## src/rtl/alarm_scan_ctrl.sv

```systemverilog
// Alarm-match sequencer: on each second tick, walks the time/alarm digits through an external
// comparator, detects a full HH:MM:SS match and drives a bounded ring. Optional snooze: ALARM_SNOOZE_EN.
module alarm_scan_ctrl #(
  parameter int unsigned RING_SECS   = 60,
  parameter int unsigned CNT_W       = 9,
  parameter int unsigned SNOOZE_SECS = 300
) (
  input  logic        clk,
  input  logic        rst_n,
  input  logic        sec_tick,
  input  logic [23:0] time_bcd,
  input  logic [23:0] alarm_bcd,
  input  logic        alarm_on,
  input  logic        stop,
`ifdef ALARM_SNOOZE_EN
  input  logic        snooze,
`endif
  output logic [3:0]  cmp_a,
  output logic [3:0]  cmp_b,
  output logic        cmp_en,
  input  logic        cmp_l,
  input  logic        cmp_e,
  input  logic        cmp_r,
  output logic        match,
  output logic        ring,
  output logic        busy,
  output logic        cmp_err
);

  localparam int unsigned    CNT_MAX_INT = (1 << CNT_W) - 1;
  localparam logic [CNT_W-1:0] RING_LAST = CNT_W'(RING_SECS - 1);
`ifdef ALARM_SNOOZE_EN
  localparam bit               SNOOZE_BUILT = 1'b1;
  localparam logic [CNT_W-1:0] SNOOZE_LAST  = CNT_W'(SNOOZE_SECS - 1);
`else
  localparam bit               SNOOZE_BUILT = 1'b0;
`endif

  // Counter must be wide enough for every timeout that is compiled in.
  if ((RING_SECS > CNT_MAX_INT) || (SNOOZE_BUILT && (SNOOZE_SECS > CNT_MAX_INT))) begin : g_cnt_w_check
    $error("alarm_scan_ctrl: CNT_W too small for configured timeouts");
  end

  typedef enum logic [1:0] {
    S_IDLE = 2'd0,
    S_SCAN = 2'd1,
`ifdef ALARM_SNOOZE_EN
    S_RING = 2'd2,
    S_SNOOZE = 2'd3
`else
    S_RING = 2'd2
`endif
  } state_e;

  state_e           state_q, state_d;
  logic [2:0]       idx_q, idx_d;
  logic [23:0]      tsnap_q, tsnap_d;
  logic [23:0]      asnap_q, asnap_d;
  logic [CNT_W-1:0] cnt_q, cnt_d;
  logic [3:0]       cmp_a_q, cmp_a_d;
  logic [3:0]       cmp_b_q, cmp_b_d;
  logic             cmp_en_q, cmp_en_d;
  logic             match_q, match_d;
  logic             ring_q, ring_d;
  logic             busy_q, busy_d;
  logic             err_q, err_d;

  logic             onehot_c;
  logic [CNT_W-1:0] cnt_inc_c;
  logic [2:0]       idx_dec_c;

  function automatic logic [3:0] digit(input logic [23:0] v, input logic [2:0] i);
    case (i)
      3'd5:    digit = v[23:20];
      3'd4:    digit = v[19:16];
      3'd3:    digit = v[15:12];
      3'd2:    digit = v[11:8];
      3'd1:    digit = v[7:4];
      default: digit = v[3:0];
    endcase
  endfunction

  assign onehot_c  = (cmp_l ^ cmp_e ^ cmp_r) & ~(cmp_l & cmp_e & cmp_r);
  assign cnt_inc_c = (cnt_q == {CNT_W{1'b1}}) ? cnt_q : cnt_q + CNT_W'(1);
  assign idx_dec_c = idx_q - 3'd1;

  // State and output registers.
  always_ff @(posedge clk or negedge rst_n) begin
    if (!rst_n) begin
      state_q  <= S_IDLE;
      idx_q    <= 3'd0;
      tsnap_q  <= 24'd0;
      asnap_q  <= 24'd0;
      cnt_q    <= '0;
      cmp_a_q  <= 4'd0;
      cmp_b_q  <= 4'd0;
      cmp_en_q <= 1'b0;
      match_q  <= 1'b0;
      ring_q   <= 1'b0;
      busy_q   <= 1'b0;
      err_q    <= 1'b0;
    end else begin
      state_q  <= state_d;
      idx_q    <= idx_d;
      tsnap_q  <= tsnap_d;
      asnap_q  <= asnap_d;
      cnt_q    <= cnt_d;
      cmp_a_q  <= cmp_a_d;
      cmp_b_q  <= cmp_b_d;
      cmp_en_q <= cmp_en_d;
      match_q  <= match_d;
      ring_q   <= ring_d;
      busy_q   <= busy_d;
      err_q    <= err_d;
    end
  end

  // Next-state and next-output logic; comparator outputs are presented one cycle after the decision.
  always_comb begin
    state_d  = state_q;
    idx_d    = idx_q;
    tsnap_d  = tsnap_q;
    asnap_d  = asnap_q;
    cnt_d    = cnt_q;
    cmp_a_d  = 4'd0;
    cmp_b_d  = 4'd0;
    cmp_en_d = 1'b0;
    match_d  = 1'b0;
    ring_d   = 1'b0;
    busy_d   = 1'b0;
    err_d    = err_q;

    case (state_q)
      S_IDLE: begin
        if (sec_tick && alarm_on) begin
          tsnap_d  = time_bcd;
          asnap_d  = alarm_bcd;
          idx_d    = 3'd5;
          cmp_a_d  = digit(time_bcd, 3'd5);
          cmp_b_d  = digit(alarm_bcd, 3'd5);
          cmp_en_d = 1'b1;
          busy_d   = 1'b1;
          state_d  = S_SCAN;
        end
      end

      S_SCAN: begin
        if (!onehot_c) begin
          err_d = 1'b1;
        end
        if (!alarm_on) begin
          state_d = S_IDLE;
        end else if (onehot_c && cmp_e) begin
          if (idx_q == 3'd0) begin
            match_d = 1'b1;
            ring_d  = 1'b1;
            cnt_d   = '0;
            state_d = S_RING;
          end else begin
            idx_d    = idx_dec_c;
            cmp_a_d  = digit(tsnap_q, idx_dec_c);
            cmp_b_d  = digit(asnap_q, idx_dec_c);
            cmp_en_d = 1'b1;
            busy_d   = 1'b1;
          end
        end else begin
          state_d = S_IDLE;
        end
      end

      S_RING: begin
        ring_d = 1'b1;
        if (stop || !alarm_on) begin
          ring_d  = 1'b0;
          state_d = S_IDLE;
        end
`ifdef ALARM_SNOOZE_EN
        else if (snooze) begin
          ring_d  = 1'b0;
          cnt_d   = '0;
          state_d = S_SNOOZE;
        end
`endif
        else if (sec_tick) begin
          if (cnt_q == RING_LAST) begin
            ring_d  = 1'b0;
            state_d = S_IDLE;
          end else begin
            cnt_d = cnt_inc_c;
          end
        end
      end

`ifdef ALARM_SNOOZE_EN
      S_SNOOZE: begin
        if (stop || !alarm_on) begin
          state_d = S_IDLE;
        end else if (sec_tick) begin
          if (cnt_q == SNOOZE_LAST) begin
            ring_d  = 1'b1;
            cnt_d   = '0;
            state_d = S_RING;
          end else begin
            cnt_d = cnt_inc_c;
          end
        end
      end
`endif

      default: state_d = S_IDLE;
    endcase
  end

  assign cmp_a   = cmp_a_q;
  assign cmp_b   = cmp_b_q;
  assign cmp_en  = cmp_en_q;
  assign match   = match_q;
  assign ring    = ring_q;
  assign busy    = busy_q;
  assign cmp_err = err_q;

endmodule

```

## config.mk

```make
export PLATFORM = ihp-sg13g2
export DESIGN_NAME = alarm_scan_ctrl
export DESIGN_NICKNAME = d
export VERILOG_FILES = /design/src/rtl/alarm_scan_ctrl.sv
export SDC_FILE = /design/constraint.sdc
export NUM_CORES = 1
export LEC_CHECK = 0
export BUFFER_PORTS_ARGS = -buffer_cell sg13g2_buf_1
export CORE_UTILIZATION = 45
export CTS_CLUSTER_DIAMETER = 120
export DETAILED_ROUTE_END_ITERATION = 7
export GPL_TIMING_DRIVEN = 0
export PLACE_DENSITY = 0.68
export SYNTH_ARGS = -nofsm -noshare
export SYNTH_HDL_FRONTEND = slang
export SYNTH_SLANG_ARGS = --single-unit
export TNS_END_PERCENT = 50
```

## constraint.sdc

```tcl
create_clock -name clk -period 1.4 [get_ports clk]
set_input_delay 0.28 -clock clk [delete_from_list [all_inputs] [get_ports clk]]
set_output_delay 0.28 -clock clk [all_outputs]
set_load 0.01 [all_outputs]
```

==> results.md, run 1 <==
* Status: finished with violations
* Failing checks: max-fanout violations
* Post-DP HPWL at 10.5 mm
* Synth top area cells: dfrbpq_1, mux2_1, o21ai_1, a221oi_1, a21oi_1
* Largest net degree at the start of global routing at 17
* Tmin final at 1.34 ns
* DR vias at 2839
* HP Class: in -> reg
* Top Ports at 69
* H-tree Lvls at 4
* Worst VDD drop at 0.0112 V
* Syn nets at 382
* CP endpoint kind: register
* Yosys reg bits at 74
* ANT cells at 0
* Cell Rows at 31
* Number of global-route vias before repair at 2909
* Period utilisation layout at 95.6%
* CP Launch Type: register
* # clock sinks at 74
* Max-cap violations at 0
* P_leak at 442 nW
* CTS Buf Count at 17
* Routed wl Metal3 at 5.91 mm
* Post-synth cell types at 32
* Routed length on Metal2 at 7.11 mm
* Synth Cell Area at 0.00667 mm2
* CP max FO at 8
* Share of cells above drive strength 1 at 11.4%
* Final hold viol count at 0
* Setup violators final at 0
* Final #Nets at 498
* Most common cell in the netlist: dfrbpq_1
* Register area share after synthesis at 54.4%
* Commonest cells post-synth: dfrbpq_1, mux2_1, o21ai_1
* Core Area at 0.0142 mm2
* Area Growth Syn to Fin at 17.5%
* Max-fanout violation count at 1
* FILL cells at 784
* Die height at 157 um
* Synth Flop Type: dfrbpq_1
* Clock slew at reported path FFs at 0.03 ns
* Yosys top cell area share at 54.4%
* Initial antenna violation count at 0
* Crit path to: cmp_a[3]
* Worst reg2reg startpoint: idx_q[0]
* WL/cell at 30.0 um
* Metal4 wire len at 375 um
* First DRT Iteration DRCs at 177
* Final Power at 7.03 mW
* Slew @ Worst Pin at 0.266 ns
* Clock Skew at 0.00470 ns
* Depth of the worst register-to-register path at 7
* Max Slew Vio Count at 0
* Total grt overflow at 0
* Starting Density at 46.9%
* Clock tree root buffer cell: buf_4
* Die Wd at 157 um
* Vias/cell at 6.37
* RR Endpoint: cmp_a[3]
* Top sig layer: Metal4
* CTS tree: built
* CP Data Required Time at 1.61 ns
* Placed Cells at 423
* Routed WL at 13.4 mm
* Pwr dens at 897 mW/mm2
* Clock tree buffer depth at 2
* Fmax at 747 MHz
* Syn Area/Cell at 20.5 um2
* IO Port Bufs at 68
* Routability Congestion at 0.501
* Non-Filler Instances at 446
* Reg2Reg Setup Slack at 0.06 ns
* First-pass GRT wire length at 20.5 mm
* Die Footprint at 0.0246 mm2
* Post-Synthesis Cells at 326
* Clock latency on the worst-skew pair at 0.34 ns
* DRC viols at 0
* Synth area leader: dfrbpq_1
* Relative slew slack at 89.4%
* All-Layer GR Usage at 7.62%
* Antenna-violating nets left at 0
* Setup Buffers After CTS at 0
* Ys Warns at 1
* Drt pass-1 iters at 4
* Crit path launch: idx_q[0]
* Critical path class: reg -> reg
* # Taps at 0
* CTS Hold Bufs at 0
* Worst EP arrival at 1.55 ns
==> worst min path at each step <==
stage | start | to | slack, ns | cells past startpoint
after detailed placement | cmp_err | cmp_err | 0.28 | 1
after floorplan | asnap_q[21] | asnap_q[21] | 0.28 | 2
after CTS | time_bcd[22] | tsnap_q[22] | 0.11 | 3
final | time_bcd[22] | tsnap_q[22] | 0.12 | 3
after global placement | cmp_err | cmp_err | 0.28 | 1
after global routing | time_bcd[22] | tsnap_q[22] | 0.11 | 3
==> area by class of cell <==
| type | count | area (um2) | area share (%) |
|---|---|---|---|
| clock inverter | 6 | 32.7 | 0.417 |
| clock buffer | 17 | 392 | 5.00 |
| inverter | 21 | 116 | 1.48 |
| sequential | 74 | 3630 | 46.3 |
| timing repair buffer | 97 | 735 | 9.38 |
| buffer | 20 | 196 | 2.50 |
| multi-input combinational | 211 | 2740 | 34.9 |
==> logic make-up (layout without fill, tap and decap cells) <==
group	after synthesis	count (layout)	share of synthesized area (%)
compound gates	59	59	9.16
xor+xnor	1	1	0.218
buf+inv	41	161	4.68
flops	74	74	54.4
mux	65	65	18.9
simple gates	86	86	12.7
==> flip-flops by register name (all words and copies together), names as in the netlist <==
signal   count
cmp_b        4
busy         1
asnap_q     24
cmp_err      1
match        1
state_q      2
cmp_a        4
tsnap_q     24
cnt_q        9
ring         1
idx_q        3
==> critical path, stage by stage, from the launching register on <==
cell and delay (ns):
dfrbpq_1 0.19, buf_4 0.11, buf_2 0.16, buf_1 0.15
buf_2 0.17, mux2_1 0.21, a221oi_1 0.15, o21ai_1 0.08
==> cell usage in the layout, fill, tap and decap left out, types with 3 or more instances in the layout <==
cell type | Yosys | routed
mux2_1 | 61 | 61
nand2_1 | 17 | 17
nand3_1 | 11 | 11
buf_4 | 5 | 7
buf_1 | 7 | 90
or2_1 | 4 | 4
buf_8 | 0 | 16
and2_1 | 8 | 8
inv_1 | 20 | 26
nor2_1 | 6 | 5
nor2b_1 | 7 | 7
mux4_1 | 4 | 4
nand2b_1 | 6 | 6
a21oi_1 | 17 | 17
o21ai_1 | 24 | 24
or4_1 | 3 | 3
or3_1 | 5 | 5
dfrbpq_1 | 74 | 74
buf_2 | 8 | 21
nand3b_1 | 3 | 3
a22oi_1 | 5 | 5
nor3_1 | 3 | 3
nand4_1 | 4 | 4
a221oi_1 | 11 | 11
==> per-layer routing <==
| metal | vias up | GRT usage [%] |
|---|---|---|
| Metal5 | - | 0 |
| Metal2 | 1291 | 19.1 |
| Metal4 | 0 | 0 |
| Metal1 | 1467 | - |
| Metal3 | 81 | 12.1 |
==> where the power goes <==
group          switching, mW  internal (mW)
sequential             0.267           3.81
clock                  0.570          0.873
combinational          0.619          0.888
==> metrics by stage <==
step	util [%]	hold WS [ns]	instance area [um2]	setup slack (ns)	setup TNS (ns)
after floorplan	-	0.277	6670	0.319	0
after global placement	50.3	0.275	7160	-0.849	-62.30
after detailed placement	51.8	0.280	7370	-0.459	-15.23
after CTS	54.9	0.109	7820	0.0205	0
after global routing	55.1	0.105	7830	-0.00624	-0.00624
final	55.1	0.121	7830	0.0615	0
==> what timing repair did <==
item	CTS	global route
gates resized for setup	9	8
setup endpoints to repair	37	25
hold endpoints to repair	0	0
No activity file was read; power rests on OpenSTA's default activity.
==> inputs of run 2 (changes only) <==
--- a/config.mk
+++ b/config.mk
@@ -11,6 +11,7 @@
 export DETAILED_ROUTE_END_ITERATION = 7
 export GPL_TIMING_DRIVEN = 0
 export PLACE_DENSITY = 0.68
+export RECOVER_POWER = 100
 export SYNTH_ARGS = -nofsm -noshare
 export SYNTH_HDL_FRONTEND = slang
 export SYNTH_SLANG_ARGS = --single-unit
==> run 2 against run 1 <==
Compared with the run above: the flow still finishes with violations (max-fanout violations); global-route usage did not move; hold slack hardly changed; combinational power is essentially flat; sequential share of layout area up 0.086 points; design area is 0.19% lower.
==> results.md, run 2 (synthesized netlist as in run 1, its figures left out) <==
* ANT cells at 0 (unchanged)
* Drt pass-1 iters at 4 (unchanged)
* # Taps at 0 (unchanged)
* Final core occ at 55.0% (-0.10 points)
* Critical path class: reg -> reg
* CP Launch Type: register
* Multi-input gate area at 0.00273 mm2 (-0.40%)
* # clock sinks at 74 (unchanged)
* CTS tree: built
* Final hold viol count at 0 (unchanged)
* FILL cells at 785 (+0.13%)
* Clock Skew at 0.00499 ns (+0.000292 ns)
* Fmax at 746 MHz (-0.18%)
* Die height at 157 um (unchanged)
* Antenna-violating nets left at 0 (unchanged)
* DR vias at 2832 (-0.25%)
* Pwr dens at 899 mW/mm2 (+0.15%)
* Internal power at 5.57 mW (about the same)
* Top Ports at 69 (unchanged)
* Core Area at 0.0142 mm2 (unchanged)
* CP Data Required Time at 1.61 ns (about the same)
* Worst EP arrival at 1.55 ns (about the same)
* Setup ws final at 0.0591 ns (-0.00242 ns)
* Clock slew at reported path FFs at 0.03 ns (about the same)
* Hold slack at 0.121 ns (+0.000463 ns)
* Status: finished with violations
* Share of cells above drive strength 1 at 10.8% (-0.67 points)
* Sw frac at 20.7% (about the same)
* First-pass GRT wire length at 20.5 mm (unchanged)
* Sequential fraction of design power at 58.1% (about the same)
* Slew @ Worst Pin at 0.440 ns (+0.174 ns)
* Max-fanout violation count at 1 (unchanged)
* Tmin final at 1.34 ns (+0.00242 ns)
* Placed Cells at 423 (unchanged)
* Area Growth Syn to Fin at 17.2%
* IO Port Bufs at 68 (unchanged)
* Post-Place Cell Area at 0.00737 mm2 (unchanged)
* HP Class: in -> reg
* Routed length on Metal2 at 7.21 mm (+1.3%)
* Number of global-route vias before repair at 2909 (unchanged)
* Slowest CP cell: mux2_1
* Initial antenna violation count at 0 (unchanged)
* Final #Nets at 498 (unchanged)
* Sum Neg Setup Slack at 0 ns (unchanged)
* Routability Congestion at 0.501 (unchanged)
* Routed WL at 13.4 mm (about the same)
* Largest net degree at the start of global routing at 17 (unchanged)
* Setup Buffers After CTS at 0 (unchanged)
* Non-Filler Instances at 446 (unchanged)
* Total grt overflow at 0 (unchanged)
* Crit path top cell by count: buf_2
* WL/cell at 30.1 um (about the same)
* Max Slew Vio Count at 0 (unchanged)
* Post-DP HPWL at 10.5 mm (unchanged)
* CP max FO at 8 (unchanged)
* DRC viols at 0 (unchanged)
* Period utilisation layout at 95.8% (+0.17 points)
* Failing checks: max-fanout violations
* CP max stage delay at 0.21 ns (about the same)
* Clock latency on the worst-skew pair at 0.34 ns (about the same)
* Post-Layout Inst Area at 0.00782 mm2 (-0.19%)
* Clock tree root buffer cell: buf_4
* First DRT Iteration DRCs at 166 (-6.2%)
* Setup violators final at 0 (unchanged)
* CTS Buf Count at 17 (unchanged)
* Worst VDD drop at 0.0112 V (about the same)
* Commonest non-fill, non-tap cell in the layout: buf_1
* Relative slew slack at 82.4% (-6.9 points)
* H-tree Lvls at 4 (unchanged)
* P_leak at 443 nW (+0.13%)
* CP cell instances: buf_4 -> buf_2 -> buf_1 -> buf_2 -> mux2_1 -> a221oi_1 -> o21ai_1
* Comb pwr share at 21.4% (about the same)
* Area occupied by registers at 0.00363 mm2 (unchanged)
* Starting Density at 46.9% (unchanged)
* Total net switching power at 1.45 mW (about the same)
* CP endpoint kind: register
* Largest registers: asnap_q: 24 flops, tsnap_q: 24 flops, cnt_q: 9 flops
* Metal4 wire len at 290 um (-23%)
* Vias/cell at 6.35 (-0.25%)
* All-Layer GR Usage at 7.62% (unchanged)
* Clock tree buffer depth at 2 (unchanged)
* Max-cap violations at 0 (unchanged)
* Pre-CTS WS at -0.459 ns (unchanged)
* Commonest non-fill, non-tap cells in the layout: buf_1, dfrbpq_1, mux2_1
* Die Wd at 157 um (unchanged)
* Share of total power in the clock network at 20.5% (about the same)
* Final Power at 7.03 mW (about the same)
* Routed wl Metal3 at 5.90 mm (about the same)
* Die Footprint at 0.0246 mm2 (unchanged)
* Cell Rows at 31 (unchanged)
-- run 2: cell types whose count changed in the layout (fill, tap and decap cells not counted) --
cell    change
nor4_2      -1
nor4_1      +1
buf_1       +2
buf_2       -2
-- run 2: worst paths after layout --
path | slack (ns) | depth (start not counted) | startpoint | to
worst min-delay path | 0.12 | 3 | time_bcd[22] | tsnap_q[22]
worst max-delay path | 0.06 | 7 | idx_q[0] | cmp_a[3]
worst max register to register | 0.06 | 7 | idx_q[0] | cmp_a[3]
min in group asynchronous | 0.37 | 2 | rst_n | cmp_b[0]
worst min register to register | 0.29 | 1 | cmp_err | cmp_err
max in group asynchronous | 0.44 | 4 | rst_n | tsnap_q[11]
-- run 2: timing repair --
item,in CTS,in global routing
setup endpoints to repair,37,25
gates resized for setup,9,8
hold buffers,0,0
-- run 2: critical path, delay by kind of cell (launching register included) --
kind | cells | cell delay (ns)
buffers and inverters | 4 | 0.59
muxes | 1 | 0.21
AOI/OAI and AO/OA | 2 | 0.23
DFF | 1 | 0.19
-- run 2: per-layer routing --
metal	global-route usage, %	part of all wire [%]	vias up
Metal1	-	-	1467
Metal2	19.1	54	1294
Metal3	12.1	44	71
Metal4	0	2.2	0
Metal5	0	0	-
-- run 2: area by class of cell --
cell class              count  area share [%]
repair buffers             97            9.40
plain buffers              20            2.46
clock inverters             6           0.418
clock buffers              17            5.01
flip-flops and latches     74            46.4
multi-input cells         211            34.9
inverters                  21            1.48
-- run 2: power by group through the flow --
stage | logic (mW) | registers, mW | clock network (mW)
after detailed placement | 1.48 | 4.11 | 0
after floorplan | 1.14 | 4.02 | 0
after global routing | 1.62 | 4.15 | 1.55
after CTS | 1.50 | 4.09 | 1.46
after global placement | 1.40 | 4.11 | 0
final | 1.51 | 4.08 | 1.44
==> inputs of run 3 (changes only) <==
--- a/config.mk
+++ b/config.mk
@@ -12,6 +12,7 @@
 export GPL_TIMING_DRIVEN = 0
 export PLACE_DENSITY = 0.68
 export RECOVER_POWER = 100
+export REMOVE_ABC_BUFFERS = 1
 export SYNTH_ARGS = -nofsm -noshare
 export SYNTH_HDL_FRONTEND = slang
 export SYNTH_SLANG_ARGS = --single-unit
==> run 3 against run 2 <==
Compared with the run above: the flow still finishes with violations (max-fanout violations); flip-flop and latch count stayed put; core utilization is 0.56 points lower; design area is 1.0% lower; global-route usage is 0.58 points lower; cell count is 0.90% lower; clock power hardly changed; sequential share of layout area is 0.48 points higher; clock skew is 0.0021 ns lower; register-to-register slack better by 0.03 ns; critical path type unchanged.
==> results.md, run 3 (synthesized netlist as in run 1, its figures left out) <==
* Number of global-route vias before repair at 2923 (+0.48%)
* Post-DP HPWL at 9.56 mm (-8.7%)
* Clock tree buffer depth at 2 (unchanged)
* H-tree Lvls at 4 (unchanged)
* CP max stage delay at 0.23 ns (+0.02 ns)
* Status: finished with violations
* P_leak at 455 nW (+2.7%)
* CTS tree: built
* First-pass GRT wire length at 19.3 mm (-5.9%)
* Core Area at 0.0142 mm2 (unchanged)
* Area occupied by registers at 0.00363 mm2 (unchanged)
* CP max FO at 8 (unchanged)
* Clock latency on the worst-skew pair at 0.33 ns (about the same)
* Setup violators final at 0 (unchanged)
* FILL cells at 752 (-4.2%)
* Clock slew at reported path FFs at 0.03 ns (about the same)
* Share of total power in the clock network at 20.5% (about the same)
* Largest registers: asnap_q: 24 flops, tsnap_q: 24 flops, cnt_q: 9 flops
* Period utilisation layout at 93.9% (-1.9 points)
* CP cell instances: nor4_2 -> buf_1 -> buf_2 -> buf_2 -> mux2_1
* Clock tree root buffer cell: buf_4
* Final #Nets at 494 (-0.80%)
* Setup ws final at 0.0852 ns (+0.0262 ns)
* Routability Congestion at 0.502 (+0.14%)
* Final core occ at 54.4% (-0.56 points)
* Routed wl Metal3 at 5.40 mm (-8.5%)
* Pwr dens at 895 mW/mm2 (-0.40%)
* Crit path top cell by count: buf_2
* DRC viols at 0 (unchanged)
* # clock sinks at 74 (unchanged)
* Slowest CP cell: buf_1
* Largest net degree at the start of global routing at 17 (unchanged)
* Antenna-violating nets left at 0 (unchanged)
* RSZ-0062 raised after global routing: yes
* Total grt overflow at 0 (unchanged)
* Routed length on Metal2 at 6.59 mm (-8.5%)
* Pre-CTS WS at -0.437 ns (+0.0213 ns)
* CP Data Required Time at 1.61 ns (about the same)
* IO Port Bufs at 68 (unchanged)
* Multi-input gate area at 0.00273 mm2 (+0.20%)
* Starting Density at 46.9% (unchanged)
* Worst EP arrival at 1.52 ns (-0.03 ns)
* Sw frac at 20.1% (-0.64 points)
* ANT cells at 0 (unchanged)
* Fmax at 761 MHz (+2.0%)
* Die Wd at 157 um (unchanged)
* Area Growth Syn to Fin at 16.1%
* Clock Skew at 0.00285 ns (-0.00214 ns)
* Initial antenna violation count at 0 (unchanged)
* Final hold viol count at 0 (unchanged)
* CP Launch Type: register
* Relative slew slack at 89.5% (+7.1 points)
* WL/cell at 28.0 um (-7.0%)
* Commonest non-fill, non-tap cells in the layout: buf_1, dfrbpq_1, mux2_1
* First DRT Iteration DRCs at 212 (+28%)
* Top Ports at 69 (unchanged)
* Commonest non-fill, non-tap cell in the layout: buf_1
* Post-Layout Inst Area at 0.00774 mm2 (-1.0%)
* Vias/cell at 6.28 (-1.1%)
* Die Footprint at 0.0246 mm2 (unchanged)
* All-Layer GR Usage at 7.04% (-0.58 points)
* # Taps at 0 (unchanged)
* Metal4 wire len at 360 um (+24%)
* Routed WL at 12.4 mm (-7.8%)
* Die height at 157 um (unchanged)
* Share of cells above drive strength 1 at 7.01% (-3.7 points)
* Cell Rows at 31 (unchanged)
* Tmin final at 1.31 ns (-0.0262 ns)
* Slew @ Worst Pin at 0.262 ns (-0.178 ns)
* Total net switching power at 1.39 mW (-4.5%)
* Post-Place Cell Area at 0.00725 mm2 (-1.7%)
* Internal power at 5.54 mW (-0.62%)
* Max-fanout violation count at 1 (unchanged)
* DR vias at 2776 (-2.0%)
* Drt pass-1 iters at 5 (+1)
* Comb pwr share at 20.5% (-0.9 points)
* Worst VDD drop at 0.0157 V (+41%)
* HP Class: in -> reg
* CP endpoint kind: register
* Failing checks: max-fanout violations
* Critical path class: reg -> reg
* Sequential fraction of design power at 59.0% (+0.9 points)
* CTS Buf Count at 17 (unchanged)
* Max-cap violations at 0 (unchanged)
* Max Slew Vio Count at 0 (unchanged)
## run 3: cell types whose count changed in the layout (fill, tap and decap cells not counted), sizes merged
cell and delta:
buf -4
## run 3: worst max-delay path, delay by kind of cell, from the launching register on
| kind | cells | cell delay (ns) |
|---|---|---|
| DFF | 1 | 0.21 |
| muxes | 1 | 0.19 |
| buffers and inverters | 3 | 0.59 |
| and+or+nand+nor | 1 | 0.21 |
## run 3: metal layers
metal	vias to the layer above	part of all wire, %	global-route usage, %
Metal5	-	0	0
Metal4	0	2.9	0
Metal3	65	44	10.8
Metal2	1245	53	18.1
Metal1	1466	-	-
## run 3: final timing paths
kind	from	endpoint	slack [ns]	depth (start not counted)
max	state_q[0]	asnap_q[17]	0.09	5
max reg2reg	state_q[0]	asnap_q[17]	0.09	5
min in group asynchronous	rst_n	tsnap_q[14]	0.34	2
min	alarm_bcd[21]	cmp_b[1]	0.13	3
max in group asynchronous	rst_n	busy	0.49	4
min reg2reg	cmp_err	cmp_err	0.28	1
## run 3: through the flow
| step | setup TNS, ns | hold WS [ns] | cells | total power, mW |
|---|---|---|---|---|
| after floorplan | -59.18 | 0.277 | 306 | 5.15 |
| after global placement | -172.58 | 0.272 | 374 | 5.49 |
| after detailed placement | -10.04 | 0.281 | 413 | 5.52 |
| after CTS | 0 | 0.109 | 438 | 6.96 |
| after global routing | -0.0593 | 0.0991 | 442 | 7.25 |
| final | 0 | 0.127 | 442 | 6.93 |
## run 3: cell type report
cell class	instances	area share [%]
Clock inverter	6	0.422
Clock buffer	17	5.06
Inverter	21	1.50
Multi-Input combinational cell	211	35.3
Sequential cell	74	46.8
Timing Repair Buffer	113	10.9
## run 3: what timing repair did
action                                 CTS  global route
setup endpoints to repair               15            21
pin swaps                                1             3
hold buffers                             0             0
endpoints found under the hold margin    0             0
setup buffers                            2             4
resized for setup                        3             8
## run 3: power groups by stage
stage               sequential, mW  clock, mW  combinational [mW]
finish                        4.09       1.42                1.42
global route                  4.16       1.52                1.57
CTS                           4.10       1.45                1.41
detailed placement            4.12          0                1.40
global placement              4.21          0                1.28
floorplan                     4.09          0                1.06
